<file path="src/rtl/task_pkg.sv">
// Shared types and constants for the task node controller.
// Op word layout: [15:12] reserved, [11:8] address, [7:4] opcode, [3:0] argument.
package task_pkg;

  typedef enum logic [1:0] {
    ST_READY = 2'b00,
    ST_SUSP  = 2'b01,
    ST_WAIT  = 2'b10,
    ST_TERM  = 2'b11
  } state_e;

  localparam logic [3:0] OPC_READY    = 4'h1;
  localparam logic [3:0] OPC_SUSPEND  = 4'h2;
  localparam logic [3:0] OPC_WAIT     = 4'h3;
  localparam logic [3:0] OPC_KILL     = 4'h4;
  localparam logic [3:0] OPC_SET_PRIO = 4'h5;
  localparam logic [3:0] OPC_ADD_HIT  = 4'h6;
  localparam logic [3:0] OPC_EXEC     = 4'h7;
  localparam logic [3:0] OPC_KILL_ALL = 4'hC;

  localparam int OP_RSVD_LSB = 12;
  localparam int OP_ADDR_LSB = 8;
  localparam int OP_OPC_LSB  = 4;
  localparam int OP_ARG_LSB  = 0;

  typedef struct packed {
    logic [3:0] rsvd;
    logic [3:0] addr;
    logic [3:0] opcode;
    logic [3:0] arg;
  } op_t;

  function automatic op_t op_unpack(input logic [15:0] word);
    op_t o;
    o.rsvd   = word[OP_RSVD_LSB +: 4];
    o.addr   = word[OP_ADDR_LSB +: 4];
    o.opcode = word[OP_OPC_LSB  +: 4];
    o.arg    = word[OP_ARG_LSB  +: 4];
    return o;
  endfunction

endpackage

</file>
<file path="src/rtl/task_node_fsm.sv">
// Per-node task state machine: state, priority and optional aging counter.
// Optional feature macro: TASK_AGING_EN (adds the priority-aging counter).
//
// state    | meaning
// ---------+---------------------------------------------------------
// ST_READY | node may execute; out_mcu shows {priority, TASK_ID}
// ST_SUSP  | node suspended; out_mcu reads 0
// ST_WAIT  | node waiting; out_mcu reads 0
// ST_TERM  | terminated; absorbing until reset, all ops ignored
module task_node_fsm
  import task_pkg::*;
#(
  parameter logic [3:0] TASK_ID    = 4'h2,
  parameter int         PRIO_W     = 4,
  parameter int         AGE_PERIOD = 10000
) (
  input  logic              CLK,
  input  logic              RST_N,
  input  logic [15:0]       i_op,
  input  logic              i_valid,
  input  logic              i_kill_all,
  input  logic              i_grant,
  output logic [PRIO_W-1:0] o_prio,
  output state_e            o_state_nxt,
  output logic [PRIO_W-1:0] o_prio_nxt,
  output logic              o_exec_req,
  output logic              o_kill_req,
  output logic [3:0]        o_add_arg
);

  localparam logic [PRIO_W-1:0] PRIO_MAX = '1;

  op_t               w_op;
  state_e            r_state;
  state_e            w_state_nxt;
  logic [PRIO_W-1:0] r_prio;
  logic [PRIO_W-1:0] w_prio_nxt;
  logic              w_live;
  logic              w_age_tick;
  logic              w_unused;

  assign w_op       = op_unpack(i_op);
  // A terminated node's ops decode to nothing
  assign w_live     = i_valid && (w_op.addr == TASK_ID) && (r_state != ST_TERM);
  assign o_exec_req = w_live && (w_op.opcode == OPC_EXEC) && (r_state == ST_READY);
  assign o_kill_req = w_live && (w_op.opcode == OPC_KILL_ALL);
  assign o_add_arg  = (w_live && (w_op.opcode == OPC_ADD_HIT)) ? w_op.arg : 4'h0;

  assign o_prio      = r_prio;
  assign o_state_nxt = w_state_nxt;
  assign o_prio_nxt  = w_prio_nxt;

`ifdef TASK_AGING_EN
  localparam int               CNT_W    = (AGE_PERIOD > 1) ? $clog2(AGE_PERIOD) : 1;
  localparam logic [CNT_W-1:0] CNT_WRAP = CNT_W'(AGE_PERIOD - 1);

  logic [CNT_W-1:0] r_cnt;
  logic [CNT_W-1:0] w_cnt_nxt;

  // Aging counter advances only while Ready; a grant restarts the period
  always_comb begin
    w_cnt_nxt  = r_cnt;
    w_age_tick = 1'b0;
    if (r_state == ST_READY) begin
      if (r_cnt == CNT_WRAP) begin
        w_cnt_nxt  = '0;
        w_age_tick = 1'b1;
      end else begin
        w_cnt_nxt = r_cnt + 1'b1;
      end
    end
    if (i_grant) w_cnt_nxt = '0;
  end

  // Aging counter register
  always_ff @(posedge CLK or negedge RST_N) begin
    if (!RST_N) r_cnt <= '0;
    else        r_cnt <= w_cnt_nxt;
  end

  assign w_unused = ^w_op.rsvd;
`else
  assign w_age_tick = 1'b0;
  assign w_unused   = ^{w_op.rsvd, i_grant, AGE_PERIOD[0]};
`endif

  // Next state / priority; kill-all wins, op 5 overrides an aging step
  always_comb begin
    w_state_nxt = r_state;
    w_prio_nxt  = r_prio;
    if (w_age_tick && (r_prio != PRIO_MAX)) w_prio_nxt = r_prio + 1'b1;
    if (i_kill_all) begin
      w_state_nxt = ST_TERM;
    end else if (w_live) begin
      case (w_op.opcode)
        OPC_READY:    w_state_nxt = ST_READY;
        OPC_SUSPEND:  w_state_nxt = ST_SUSP;
        OPC_WAIT:     w_state_nxt = ST_WAIT;
        OPC_KILL:     w_state_nxt = ST_TERM;
        OPC_SET_PRIO: w_prio_nxt  = PRIO_W'(w_op.arg);
        default:      ;
      endcase
    end
  end

  // State and priority registers
  always_ff @(posedge CLK or negedge RST_N) begin
    if (!RST_N) begin
      r_state <= ST_READY;
      r_prio  <= '0;
    end else begin
      r_state <= w_state_nxt;
      r_prio  <= w_prio_nxt;
    end
  end

endmodule

</file>
<file path="src/rtl/task_node_ctrl.sv">
// Task controller shared by N_NODES MCU nodes: execute arbiter, shared
// hit budget and registered per-node scheduler outputs.
// Optional feature macro: TASK_AGING_EN (per-node priority aging, in task_node_fsm).
module task_node_ctrl
  import task_pkg::*;
#(
  parameter int         N_NODES    = 2,
  parameter logic [3:0] TASK_ID    = 4'h2,
  parameter int         PRIO_W     = 4,
  parameter int         HIT_W      = 8,
  parameter int         HIT_INIT   = 128,
  parameter int         AGE_PERIOD = 10000
) (
  input  logic                           CLK,
  input  logic                           RST_N,
  input  logic [16*N_NODES-1:0]          in_op,
  input  logic [N_NODES-1:0]             in_op_valid,
  output logic [(PRIO_W+4)*N_NODES-1:0]  out_mcu,
  output logic [N_NODES-1:0]             exe_grant,
  output logic [HIT_W-1:0]               hit_left
);

  localparam int               OUT_W   = PRIO_W + 4;
  localparam int               SUM_W   = HIT_W + 8;
  localparam logic [HIT_W-1:0] HIT_MAX = '1;

  logic [PRIO_W-1:0]          w_prio     [N_NODES];
  logic [PRIO_W-1:0]          w_prio_nxt [N_NODES];
  state_e                     w_state_nxt[N_NODES];
  logic [3:0]                 w_add_arg  [N_NODES];
  logic [N_NODES-1:0]         w_exec_req;
  logic [N_NODES-1:0]         w_kill_req;
  logic [N_NODES-1:0]         w_grant;
  logic                       w_kill_all;
  logic                       w_found;
  logic [PRIO_W-1:0]          w_best;
  logic [SUM_W-1:0]           w_sum;
  logic [HIT_W-1:0]           w_hit_nxt;
  logic [OUT_W*N_NODES-1:0]   w_out_nxt;
  logic [OUT_W*N_NODES-1:0]   r_out;
  logic [N_NODES-1:0]         r_grant;
  logic [HIT_W-1:0]           r_hit;

  for (genvar g = 0; g < N_NODES; g++) begin : g_node
    task_node_fsm #(
      .TASK_ID   (TASK_ID),
      .PRIO_W    (PRIO_W),
      .AGE_PERIOD(AGE_PERIOD)
    ) u_node (
      .CLK        (CLK),
      .RST_N      (RST_N),
      .i_op       (in_op[16*g +: 16]),
      .i_valid    (in_op_valid[g]),
      .i_kill_all (w_kill_all),
      .i_grant    (w_grant[g]),
      .o_prio     (w_prio[g]),
      .o_state_nxt(w_state_nxt[g]),
      .o_prio_nxt (w_prio_nxt[g]),
      .o_exec_req (w_exec_req[g]),
      .o_kill_req (w_kill_req[g]),
      .o_add_arg  (w_add_arg[g])
    );
  end

  assign w_kill_all = |w_kill_req;

  // Single grant: highest priority wins, strict compare keeps the lowest index on ties
  always_comb begin
    w_grant = '0;
    w_found = 1'b0;
    w_best  = '0;
    for (int n = 0; n < N_NODES; n++) begin
      if (w_exec_req[n] && (!w_found || (w_prio[n] > w_best))) begin
        w_grant    = '0;
        w_grant[n] = 1'b1;
        w_found    = 1'b1;
        w_best     = w_prio[n];
      end
    end
    if (w_kill_all || (r_hit == '0)) w_grant = '0;
  end

  // Budget: add all op-6 args, take one per grant, clamp at the top
  always_comb begin
    w_sum = SUM_W'(r_hit);
    for (int n = 0; n < N_NODES; n++) w_sum = w_sum + SUM_W'(w_add_arg[n]);
    if (|w_grant) w_sum = w_sum - SUM_W'(1);
    w_hit_nxt = (w_sum > SUM_W'(HIT_MAX)) ? HIT_MAX : w_sum[HIT_W-1:0];
    if (w_kill_all) w_hit_nxt = r_hit;
  end

  // Scheduler word per node, taken from the state being entered this edge
  always_comb begin
    w_out_nxt = '0;
    for (int n = 0; n < N_NODES; n++) begin
      if (w_state_nxt[n] == ST_READY) w_out_nxt[n*OUT_W +: OUT_W] = {w_prio_nxt[n], TASK_ID};
    end
  end

  // Output registers
  always_ff @(posedge CLK or negedge RST_N) begin
    if (!RST_N) begin
      r_out   <= '0;
      r_grant <= '0;
      r_hit   <= HIT_W'(HIT_INIT);
    end else begin
      r_out   <= w_out_nxt;
      r_grant <= w_grant;
      r_hit   <= w_hit_nxt;
    end
  end

  assign out_mcu   = r_out;
  assign exe_grant = r_grant;
  assign hit_left  = r_hit;

endmodule
</file>
<file path="config.mk">
export PLATFORM = ihp-sg13g2
export DESIGN_NAME = task_node_ctrl
export DESIGN_NICKNAME = d
export VERILOG_FILES = /design/src/rtl/task_pkg.sv /design/src/rtl/task_node_fsm.sv /design/src/rtl/task_node_ctrl.sv
export SDC_FILE = /design/constraint.sdc
export NUM_CORES = 1
export LEC_CHECK = 0
export BUFFER_PORTS_ARGS = -buffer_cell sg13g2_buf_2
export CORE_ASPECT_RATIO = 1.75
export CORE_UTILIZATION = 25
export DETAILED_ROUTE_END_ITERATION = 7
export PLACE_DENSITY = 0.48
export SETUP_SLACK_MARGIN = 0.15
export SKIP_CTS_REPAIR_TIMING = 1
export SLEW_MARGIN = 20
export SYNTH_ARGS = -nofsm -noshare
export SYNTH_HDL_FRONTEND = slang
export SYNTH_SLANG_ARGS = --single-unit
</file>
<file path="constraint.sdc">
create_clock -name CLK -period 2.2 [get_ports CLK]
set_input_delay 0.33 -clock CLK [delete_from_list [all_inputs] [get_ports CLK]]
set_output_delay 0.33 -clock CLK [all_outputs]
set_load 0.05 [all_outputs]
</file>
### After elaboration in Yosys (flattened, before gate mapping)

Cells that the tools add are included.

| cells by class | value |
|---|---|
| add/sub/neg operators | 3 |
| order comparisons | 2 |
| eq/ne operators | 20 |
| multiplexer cells | 23 |
| reduce and logical (&&, ||, !) cells | 23 |

Operators with widths:

| operator | number |
|---|---|
| $mux W4 | 9 |
| $eq A4 B3 Y1 const B | 8 |
| $eq A4 B2 Y1 const B | 6 |
| $mux W8 | 3 |
| $gt A16 B8 Y1 const B | 1 |
| $mux W16 | 1 |
| $pmux W2 S4 | 2 |
| $logic_and A1 B1 Y1 | 13 |
| $mux W2 | 6 |
| $sub A10 B1 Y11 const B | 1 |
| $add A9 B4 Y10 | 1 |
| $add A8 B4 Y9 | 1 |
| $eq A4 B1 Y1 const B | 2 |
| $eq A4 B4 Y1 const B | 2 |
| $logic_not A2 Y1 | 4 |
| $logic_not A8 Y1 | 1 |
| $gt A4 B4 Y1 | 1 |
| $ne A2 B2 Y1 const B | 2 |
| $reduce_or A2 Y1 | 2 |
| $logic_or A1 B1 Y1 | 2 |
| $mux W1 | 2 |
| $logic_not A1 Y1 | 1 |

| word-level totals | value |
|---|---|
| register bits | 38 |
| input port bits | 36 |
| output and inout bits | 26 |
| logic and storage cells | 78 |

### Depth between registers and ports, before layout

Gate-level depths: netlist of run 1.

| logic depth | value |
|---|---|
| word-level depth | 15 |
| gate-level depth with buffers | 14 |
| gate-level depth less buffers | 12 |

### Cells and area by module

From an unflattened synthesis of run 1, not the netlist that was laid out.

| unflattened totals | value |
|---|---|
| cells, all modules | 289 |
| area total of the unflattened synthesis | 4,192.9 um^2 |

Modules (own cells, without submodules):

| module | times used | cells each | area an instance (um^2) | seq. area each (um^2) |
|---|---|---|---|---|
| task_node_ctrl | 1 | 200 | 2,788.6 | 979.8 |
| task_node_fsm (g_node[0].u_node) | 1 | 47 | 705.8 | 293.9 |
| task_node_fsm (g_node[1].u_node) | 1 | 42 | 698.5 | 293.9 |

### Worst setup path before layout of run 1

No wires, ideal clock.

| timing | value |
|---|---|
| path type | input to register |
| start point | in in_op[26] |
| end point | reg r_hit[6] (netlist: hit_left[6]) |
| library setup time | 120 ps |
| arrival | 2,225 ps |
| required time | 2,080 ps |
| slack | -145 ps |
| cell stages on the path | 14 |
| buffers on the path | 2 |
| path through | or2_1 > nor4_2 > and2_1 > buf_8 > nand3_1 > a221oi_1 > a21oi_1 > or3_1 > buf_4 > a21o_1 > a221oi_1 > and2_1 > or3_1 > and4_1 |

| on the way | value |
|---|---|
| word-level cells in the longest chain between the ends | 12 |
| elaborated cells on any way between the ends | 19 |
| classes of those cells | add/sub (2); order compare (1); eq/ne (1); mux (5); reduce/logical (10) |

RTL lines:

| what | line | text |
|---|---|---|
| from (decl) | task_node_ctrl.sv:16 | `input logic [16*N_NODES-1:0] in_op,` |
| $eq A4 B2 Y1 (*) | task_node_fsm.sv:44 | `assign w_live = i_valid && (w_op.addr == TASK_ID) && (r_state != ST_TERM);` |
| $logic_and A1 B1 Y1 (*) (2 in a row) | task_node_fsm.sv:44 |  |
| parallel branches: the longest is 9 deep, another holds $gt A16 B8 Y1 | n/a |  |
| to (signal assigned) | task_node_ctrl.sv:105 | `r_hit <= HIT_W'(HIT_INIT);` |
| to (signal assigned) | task_node_ctrl.sv:109 | `r_hit <= w_hit_nxt;` |
| to (decl) | task_node_ctrl.sv:42 | `logic [HIT_W-1:0] r_hit;` |

Every way passes the cells marked *.
A chain may end at the register's enable or synchronous reset.

### Worst setup path in the final report of run 1

| timing | value |
|---|---|
| start point | in in_op[4] |
| end point | reg r_hit[6] (netlist: hit_left[6]) |

| on the way | value |
|---|---|
| word-level cells in the longest chain between the ends | 13 |
| elaborated cells on any way between the ends | 26 |
| classes of those cells | add/sub (3); order compare (2); eq/ne (3); mux (8); reduce/logical (10) |

RTL lines:

| what |
|---|
| parallel branches: the longest is 13 deep, another holds $gt A16 B8 Y1 |

Several ways; the timed one is not identified.

==> run metrics, run 1 <==
outcome=finished with violations; violated checks=setup timing; Crit path buffers/inverters=6; std cell rows=44; share of post-route cells with drive strength above 1=0.208; Yosys reg bits=32; # IOs=62; clk sink count=32; Root Driver=buf_8; Min Hold Slack=0.318 ns; Via density=5.67; drt drc=0; max-fanout violation count=0; gr usage total=0.0505; area grow syn2layout=29.3%; Slew headroom=0.859; well-tap cell count=0; Setup-failing EPs final=2; commonest non-fill, non-tap cell in the layout=buf_1; Top delay family on crit path=simple AND/OR/NAND/NOR gates; starting density of the core=0.259; Hold Path Class=register to register; share of total power in sequential cells=0.519; Comb power frac=0.207; Max Clk Rate=449 MHz; Non-Filler Instances=419; Sw Ratio=0.233; Unique masters post-synth=39; Num CTS Buffers=9; VDD IR max=2.28 mV; Pint=1.27 mW; cells after synthesis=291; total of max-cap violations=0; startpoint types=input port; Slew @ Worst Pin=0.353 ns; gpl congestion=0.486; final setup margin=-0.0290 ns; syn_area_per_cell=about 14 um^2; final WL=a little under 10000 um; CTS clock-pin slew for the worst setup and hold paths=roughly 0.020 ns; largest net degree at the start of global routing=9; Worst-Skew Late Latency=0.17 ns; drt wl/cell=23.1 um; grt total ovfl=0; Tmin final=2.23 ns; diode count=0; CP Data Arrival Time=2.28 ns; Die Y=between 200 and 250 um; CP Class=input port to register; worst-path cell chain=buf_16 -> nand2b_2 -> nor4_2 -> buf_1 -> buf_1 -> nand3_1 -> buf_1 -> or4_1 -> o21ai_1 -> a22oi_1 -> buf_1 -> a21o_1 -> a221oi_1 -> buf_2 -> and2_1 -> or3_1 -> and4_1; port buffer count=47; number of H-tree levels=3; CTS tree=built; cell mode on critical path=buf_1; post-route ant nets=0; placed cell areas=5070 um^2; die area=27300 um^2; Pwr Density=between 300 and 400 nW/um^2; CTS Buffer Depth=2; HPWL after detailed placement=8260 um; register area share after synthesis=0.376; most frequent cells in the layout=buf_1 (73), buf_2 (54), dfrbpq_1 (32); vias in the first global route=between 2000 and 2500; P_sw=385 uW; initial antenna violation count=0; Layout Skew=~0.0015 ns; design area=~5400 um^2; nets=between 400 and 500; Final Hold Fails=0; initial DRC count=71; Max Slew Vio Count=0; Required @ worst endpoint=around 2.3 ns; first-pass GRT wire length=15100 um; RSZ-0062 raised after global routing=true; yosys warns=1; P_leak=between 600 and 700 nW; CP Capture Type=register; worst-path fanout max=6; synthesized cell area=4170 um^2; Die X=133 um; fill count=1123; core area=16100 um^2; CP peak stage delay=roughly 0.18 ns; placed instance count=405; CP max-delay cell=or4_1; Clk pwr share=0.274; Detailed Routing Iterations Pass 1=4; post-route clock period utilization=1.01; Via Count=approximately 2400
stage by stage:
step	worst slack [ns]	utilization	TNS, ns	power, mW
2_1_floorplan	-0.144	-	-0.319	1.07
3_3_place_gp	-0.172	0.314	-1.01	1.20
3_5_place_dp	-0.192	0.314	-1.21	1.20
4_1_cts	-0.0189	0.327	-0.0189	1.66
5_1_grt	-0.191	0.334	-1.01	1.73
6_report	-0.0290	0.334	-0.0481	1.65
routing by layer:
metal,wire [um],GRT usage
Metal2,6100,0.150
Metal3,3410,0.0629
Metal4,161,0
Metal5,0,0
worst paths after layout:
check,startpoint,to,slack [ns],cells after the start
setup / recovery,in_op[4],hit_left[6],-0.03,17
setup reg to reg,g_node[0].u_node.r_state[0],hit_left[6],0.02,15
min in group asynchronous,RST_N,g_node[1].u_node.o_prio[1],0.36,1
max in group asynchronous,RST_N,g_node[1].u_node.r_state[1],1.38,3
hold reg to reg,g_node[0].u_node.o_prio[0],g_node[0].u_node.o_prio[0],0.32,2
hold / removal,g_node[0].u_node.o_prio[0],g_node[0].u_node.o_prio[0],0.32,2
state kept, by name, summed over array words and instances, names as in the netlist:
name / cells
g_node.u_node.o_prio: 8
exe_grant: 2
out_mcu: 10
hit_left: 8
g_node.u_node.r_state: 4
power groups by stage:
stage | sequential [mW] | clock, mW | combinational, mW
2_1_floorplan | 0.908 | 0 | 0.160
3_3_place_gp | 0.866 | 0 | 0.332
3_5_place_dp | 0.865 | 0 | 0.336
4_1_cts | 0.859 | 0.463 | 0.337
5_1_grt | 0.865 | 0.491 | 0.375
6_report | 0.859 | 0.454 | 0.342
synth_stat cells:
cell	number	area share
buf_8	2	0.011
and2_1	10	0.022
nor2b_2	3	0.0091
inv_1	24	0.031
or4_1	2	0.0070
or2_2	2	0.0052
a22oi_1	7	0.018
mux2_2	1	0.0048
nor2b_1	12	0.026
or3_1	3	0.0091
nor2_1	14	0.024
or2_1	5	0.011
mux2_1	6	0.026
dfrbpq_1	32	0.38
nand2b_1	10	0.022
nor3_2	1	0.0039
nand2_2	1	0.0026
nand2_1	23	0.040
o21ai_1	14	0.030
xnor2_1	12	0.042
and4_2	1	0.0039
nand3b_1	2	0.0061
a21o_2	1	0.0035
a221oi_1	6	0.021
a21o_1	6	0.018
buf_1	10	0.017
and3_1	6	0.018
nand2b_2	1	0.0035
buf_2	1	0.0022
and4_1	3	0.010
nor3_1	13	0.028
nand4_1	6	0.016
nand3_1	16	0.035
tielo	1	0.0017
xor2_1	7	0.024
buf_4	2	0.0070
nor4_1	4	0.010
nor4_2	2	0.010
a21oi_1	19	0.041
worst reg2reg max path, stage delays in order (launching register included):
cell,delay [ns]
dfrbpq_1,0.22
nand2_2,0.09
and4_2,0.14
buf_2,0.10
and3_1,0.09
or2_1,0.11
a221oi_1,0.20
buf_1,0.13
nor2_1,0.05
or3_1,0.17
a21o_1,0.13
a221oi_1,0.15
buf_2,0.15
and2_1,0.12
or3_1,0.08
and4_1,0.13
cell families after synthesis:
group           synth area share
simple gates               0.324
compound gates             0.133
buf+inv                   0.0692
flops                      0.376
xor+xnor                  0.0661
mux                       0.0309
other cells              0.00174
final cells by class:
type | instances | area [um^2] | share of cell area
clock buffers | 9 | 212 | 0.0394
repair buffers | 129 | 1090 | 0.202
multi-input cells | 219 | 2350 | 0.436
tie cells | 6 | 43.5 | 0.00808
inverters | 24 | 131 | 0.0242
flip-flops and latches | 32 | 1570 | 0.291
No activity file was read; power rests on OpenSTA's default activity.
==> run 2, diff against run 1 <==
--- a/config.mk
+++ b/config.mk
@@ -15,4 +15,5 @@
 export SLEW_MARGIN = 20
 export SYNTH_ARGS = -nofsm -noshare
 export SYNTH_HDL_FRONTEND = slang
+export SYNTH_HIERARCHICAL = 1
 export SYNTH_SLANG_ARGS = --single-unit
==> run metrics, run 2 <==
Power Total=1.62 mW; Final Hold Fails=0; top cells by area, synth=dfrbpq_1 (37%), and2_1 (5.6%), xnor2_1 (5.2%); die area=between 20000 and 30000 um^2; most common cell in the synthesized netlist=dfrbpq_1; gpl congestion=0.485; Metal2 Wirelength=around 6500 um; Hold Path Class=register to register; Pwr Density=288 nW/um^2; total of max-cap violations=0; std cell rows=44; Comb power frac=0.183; HPWL after detailed placement=8330 um; syn_area_per_cell=around 15 um^2; Synth area leader=dfrbpq_1; RSZ-0062 raised after global routing=true; post-route ant nets=0; cells after synthesis=289; startpoint types=input port; synthesized cell area=4190 um^2; violated checks=setup timing; placed cell areas=5200 um^2; Metal3 Wirelength=3400 um; P_sw=373 uW; # IOs=62; Max Clk Rate=404 MHz; Max Slew Vio Count=0; first-pass GRT wire length=15300 um; Via Count=2399; gr busiest metal=Metal2; CTS clock-pin slew for the worst setup and hold paths=0.03 ns; Setup-failing EPs final=8; internal reg-to-reg setup slack=-0.22 ns; area grow syn2layout=34.4%; Required @ worst endpoint=2.25 ns; post-route clock period utilization=1.12; share of total power in sequential cells=0.534; Final Util=0.348; Layout Skew=0.00287 ns; design area=5640 um^2; Pint=1.25 mW; initial antenna violation count=0; CTS tree=built; grt Metal2 use=0.154; number of H-tree levels=3; drt drc=0; CTS Buffer Depth=2; Slew @ Worst Pin=around 0.27 ns; CP Class=input port to register; grt total ovfl=0; clk sink count=32; nets=approximately 470; area share of the largest cell type after synthesis=0.374; Metal4 wire len=177 um; max reg flops=10; top cells by count, synth=dfrbpq_1 (32), nor2_1 (28), and2_1 (26); most frequent cells in the layout=buf_1 (82), buf_2 (54), dfrbpq_1 (31); Num CTS Buffers=9; Sw Ratio=0.230; final setup margin=-0.274 ns; worst-path fanout max=5; vias in the first global route=2363; drt wl/cell=roughly 23 um; max-fanout violation count=0; Die X=133 um; Tmin final=2.47 ns; Via density=5.54; initial DRC count=83; Slew headroom=0.890; port buffer count=47; final WL=10000 um; well-tap cell count=0; Metal3 GRT Util=0.0612; ys flop type=dfrbpq_1; register area share after synthesis=0.374; share of post-route cells with drive strength above 1=0.222; VDD IR max=3.73 mV; CP Capture Type=register; CP Data Arrival Time=between 2 and 3 ns; Unique masters post-synth=37; Yosys reg bits=32; starting density of the core=0.259; commonest non-fill, non-tap cell in the layout=buf_1; outcome=finished with violations; core area=16200 um^2; Detailed Routing Iterations Pass 1=4; Clk pwr share=0.283; largest net degree at the start of global routing=9; P_leak=683 nW; gr usage total=0.0509; Root Driver=buf_8; Die Y=approximately 210 um; Worst-Skew Late Latency=0.17 ns; diode count=0; yosys warns=5; Metal4 usage=0; pre-CTS setup slack=-0.433 ns
[run 2: cell types whose count changed in the layout (fill, tap and decap cells not counted), sizes merged, moves of 8 or more]
cell	before	now
and2	10	27
nand3	16	6
buf	138	152
nor2	14	29
nand2	24	16
[run 2: cell families after synthesis]
logic type / share of synthesized area
mux: 0.0476
simple gates: 0.322
compound gates: 0.130
buf+inv: 0.0558
other cells: 0.00173
flops: 0.374
xor+xnor: 0.0692
[run 2: cell type report]
type / instances / area [um^2]
Clock buffer: 9 / 212
Fill cell: 1088 / 10600
Inverter: 18 / 99.8
Multi-Input combinational cell: 225 / 2450
Sequential cell: 32 / 1570
Tie cell: 6 / 43.5
Timing Repair Buffer: 143 / 1260
[run 2: metal layers]
layer   part of all wire  vias to the layer above
Metal1                 -                     1300
Metal2              0.64                     1064
Metal3              0.34                       35
Metal4             0.018                        0
Metal5                 0                        -
[run 2: metrics by stage]
step                      hold WS [ns]  setup TNS, ns  instances
after CTS                        0.332          -1.92        421
after floorplan                  0.308         -0.798        294
after global routing             0.343          -3.31        433
after detailed placement         0.325          -3.25        412
final                            0.330          -1.58        433
after global placement           0.322          -3.61        412
[run 2: power groups by stage]
stage          clock (mW)  combinational [mW]  sequential [mW]
5_1_grt             0.490               0.326            0.873
3_5_place_dp            0               0.293            0.874
2_1_floorplan           0               0.157            0.899
3_3_place_gp            0               0.289            0.875
6_report            0.459               0.297            0.868
4_1_cts             0.467               0.293            0.868
[run 2: final timing paths]
check	start	to	cells after the start
setup / recovery	in_op[26]	hit_left[2]	25
hold / removal	g_node[1].u_node/o_prio[0]	g_node[1].u_node/o_prio[0]	1
setup reg to reg	g_node[1].u_node/r_state[0]	hit_left[2]	24
hold reg to reg	g_node[1].u_node/o_prio[0]	g_node[1].u_node/o_prio[0]	1
max in group asynchronous	RST_N	hit_left[7]	3
min in group asynchronous	RST_N	out_mcu[13]	1
[run 2: worst max-delay path: stages]
cell and delay [ns]:
buf_16 0.06, nand2b_2 0.10, nor4_2 0.15, buf_1 0.10
buf_1 0.07, buf_1 0.07, buf_1 0.06, buf_1 0.06
buf_1 0.06, buf_1 0.06, buf_1 0.06, buf_1 0.06
buf_1 0.06, and4_1 0.16, nor2_2 0.07, inv_2 0.06
a21oi_2 0.05, nand3_1 0.08, buf_1 0.15, mux2_1 0.18
a221oi_1 0.11, xor2_1 0.10, nor2_1 0.08, xnor2_1 0.10
nand2b_1 0.08
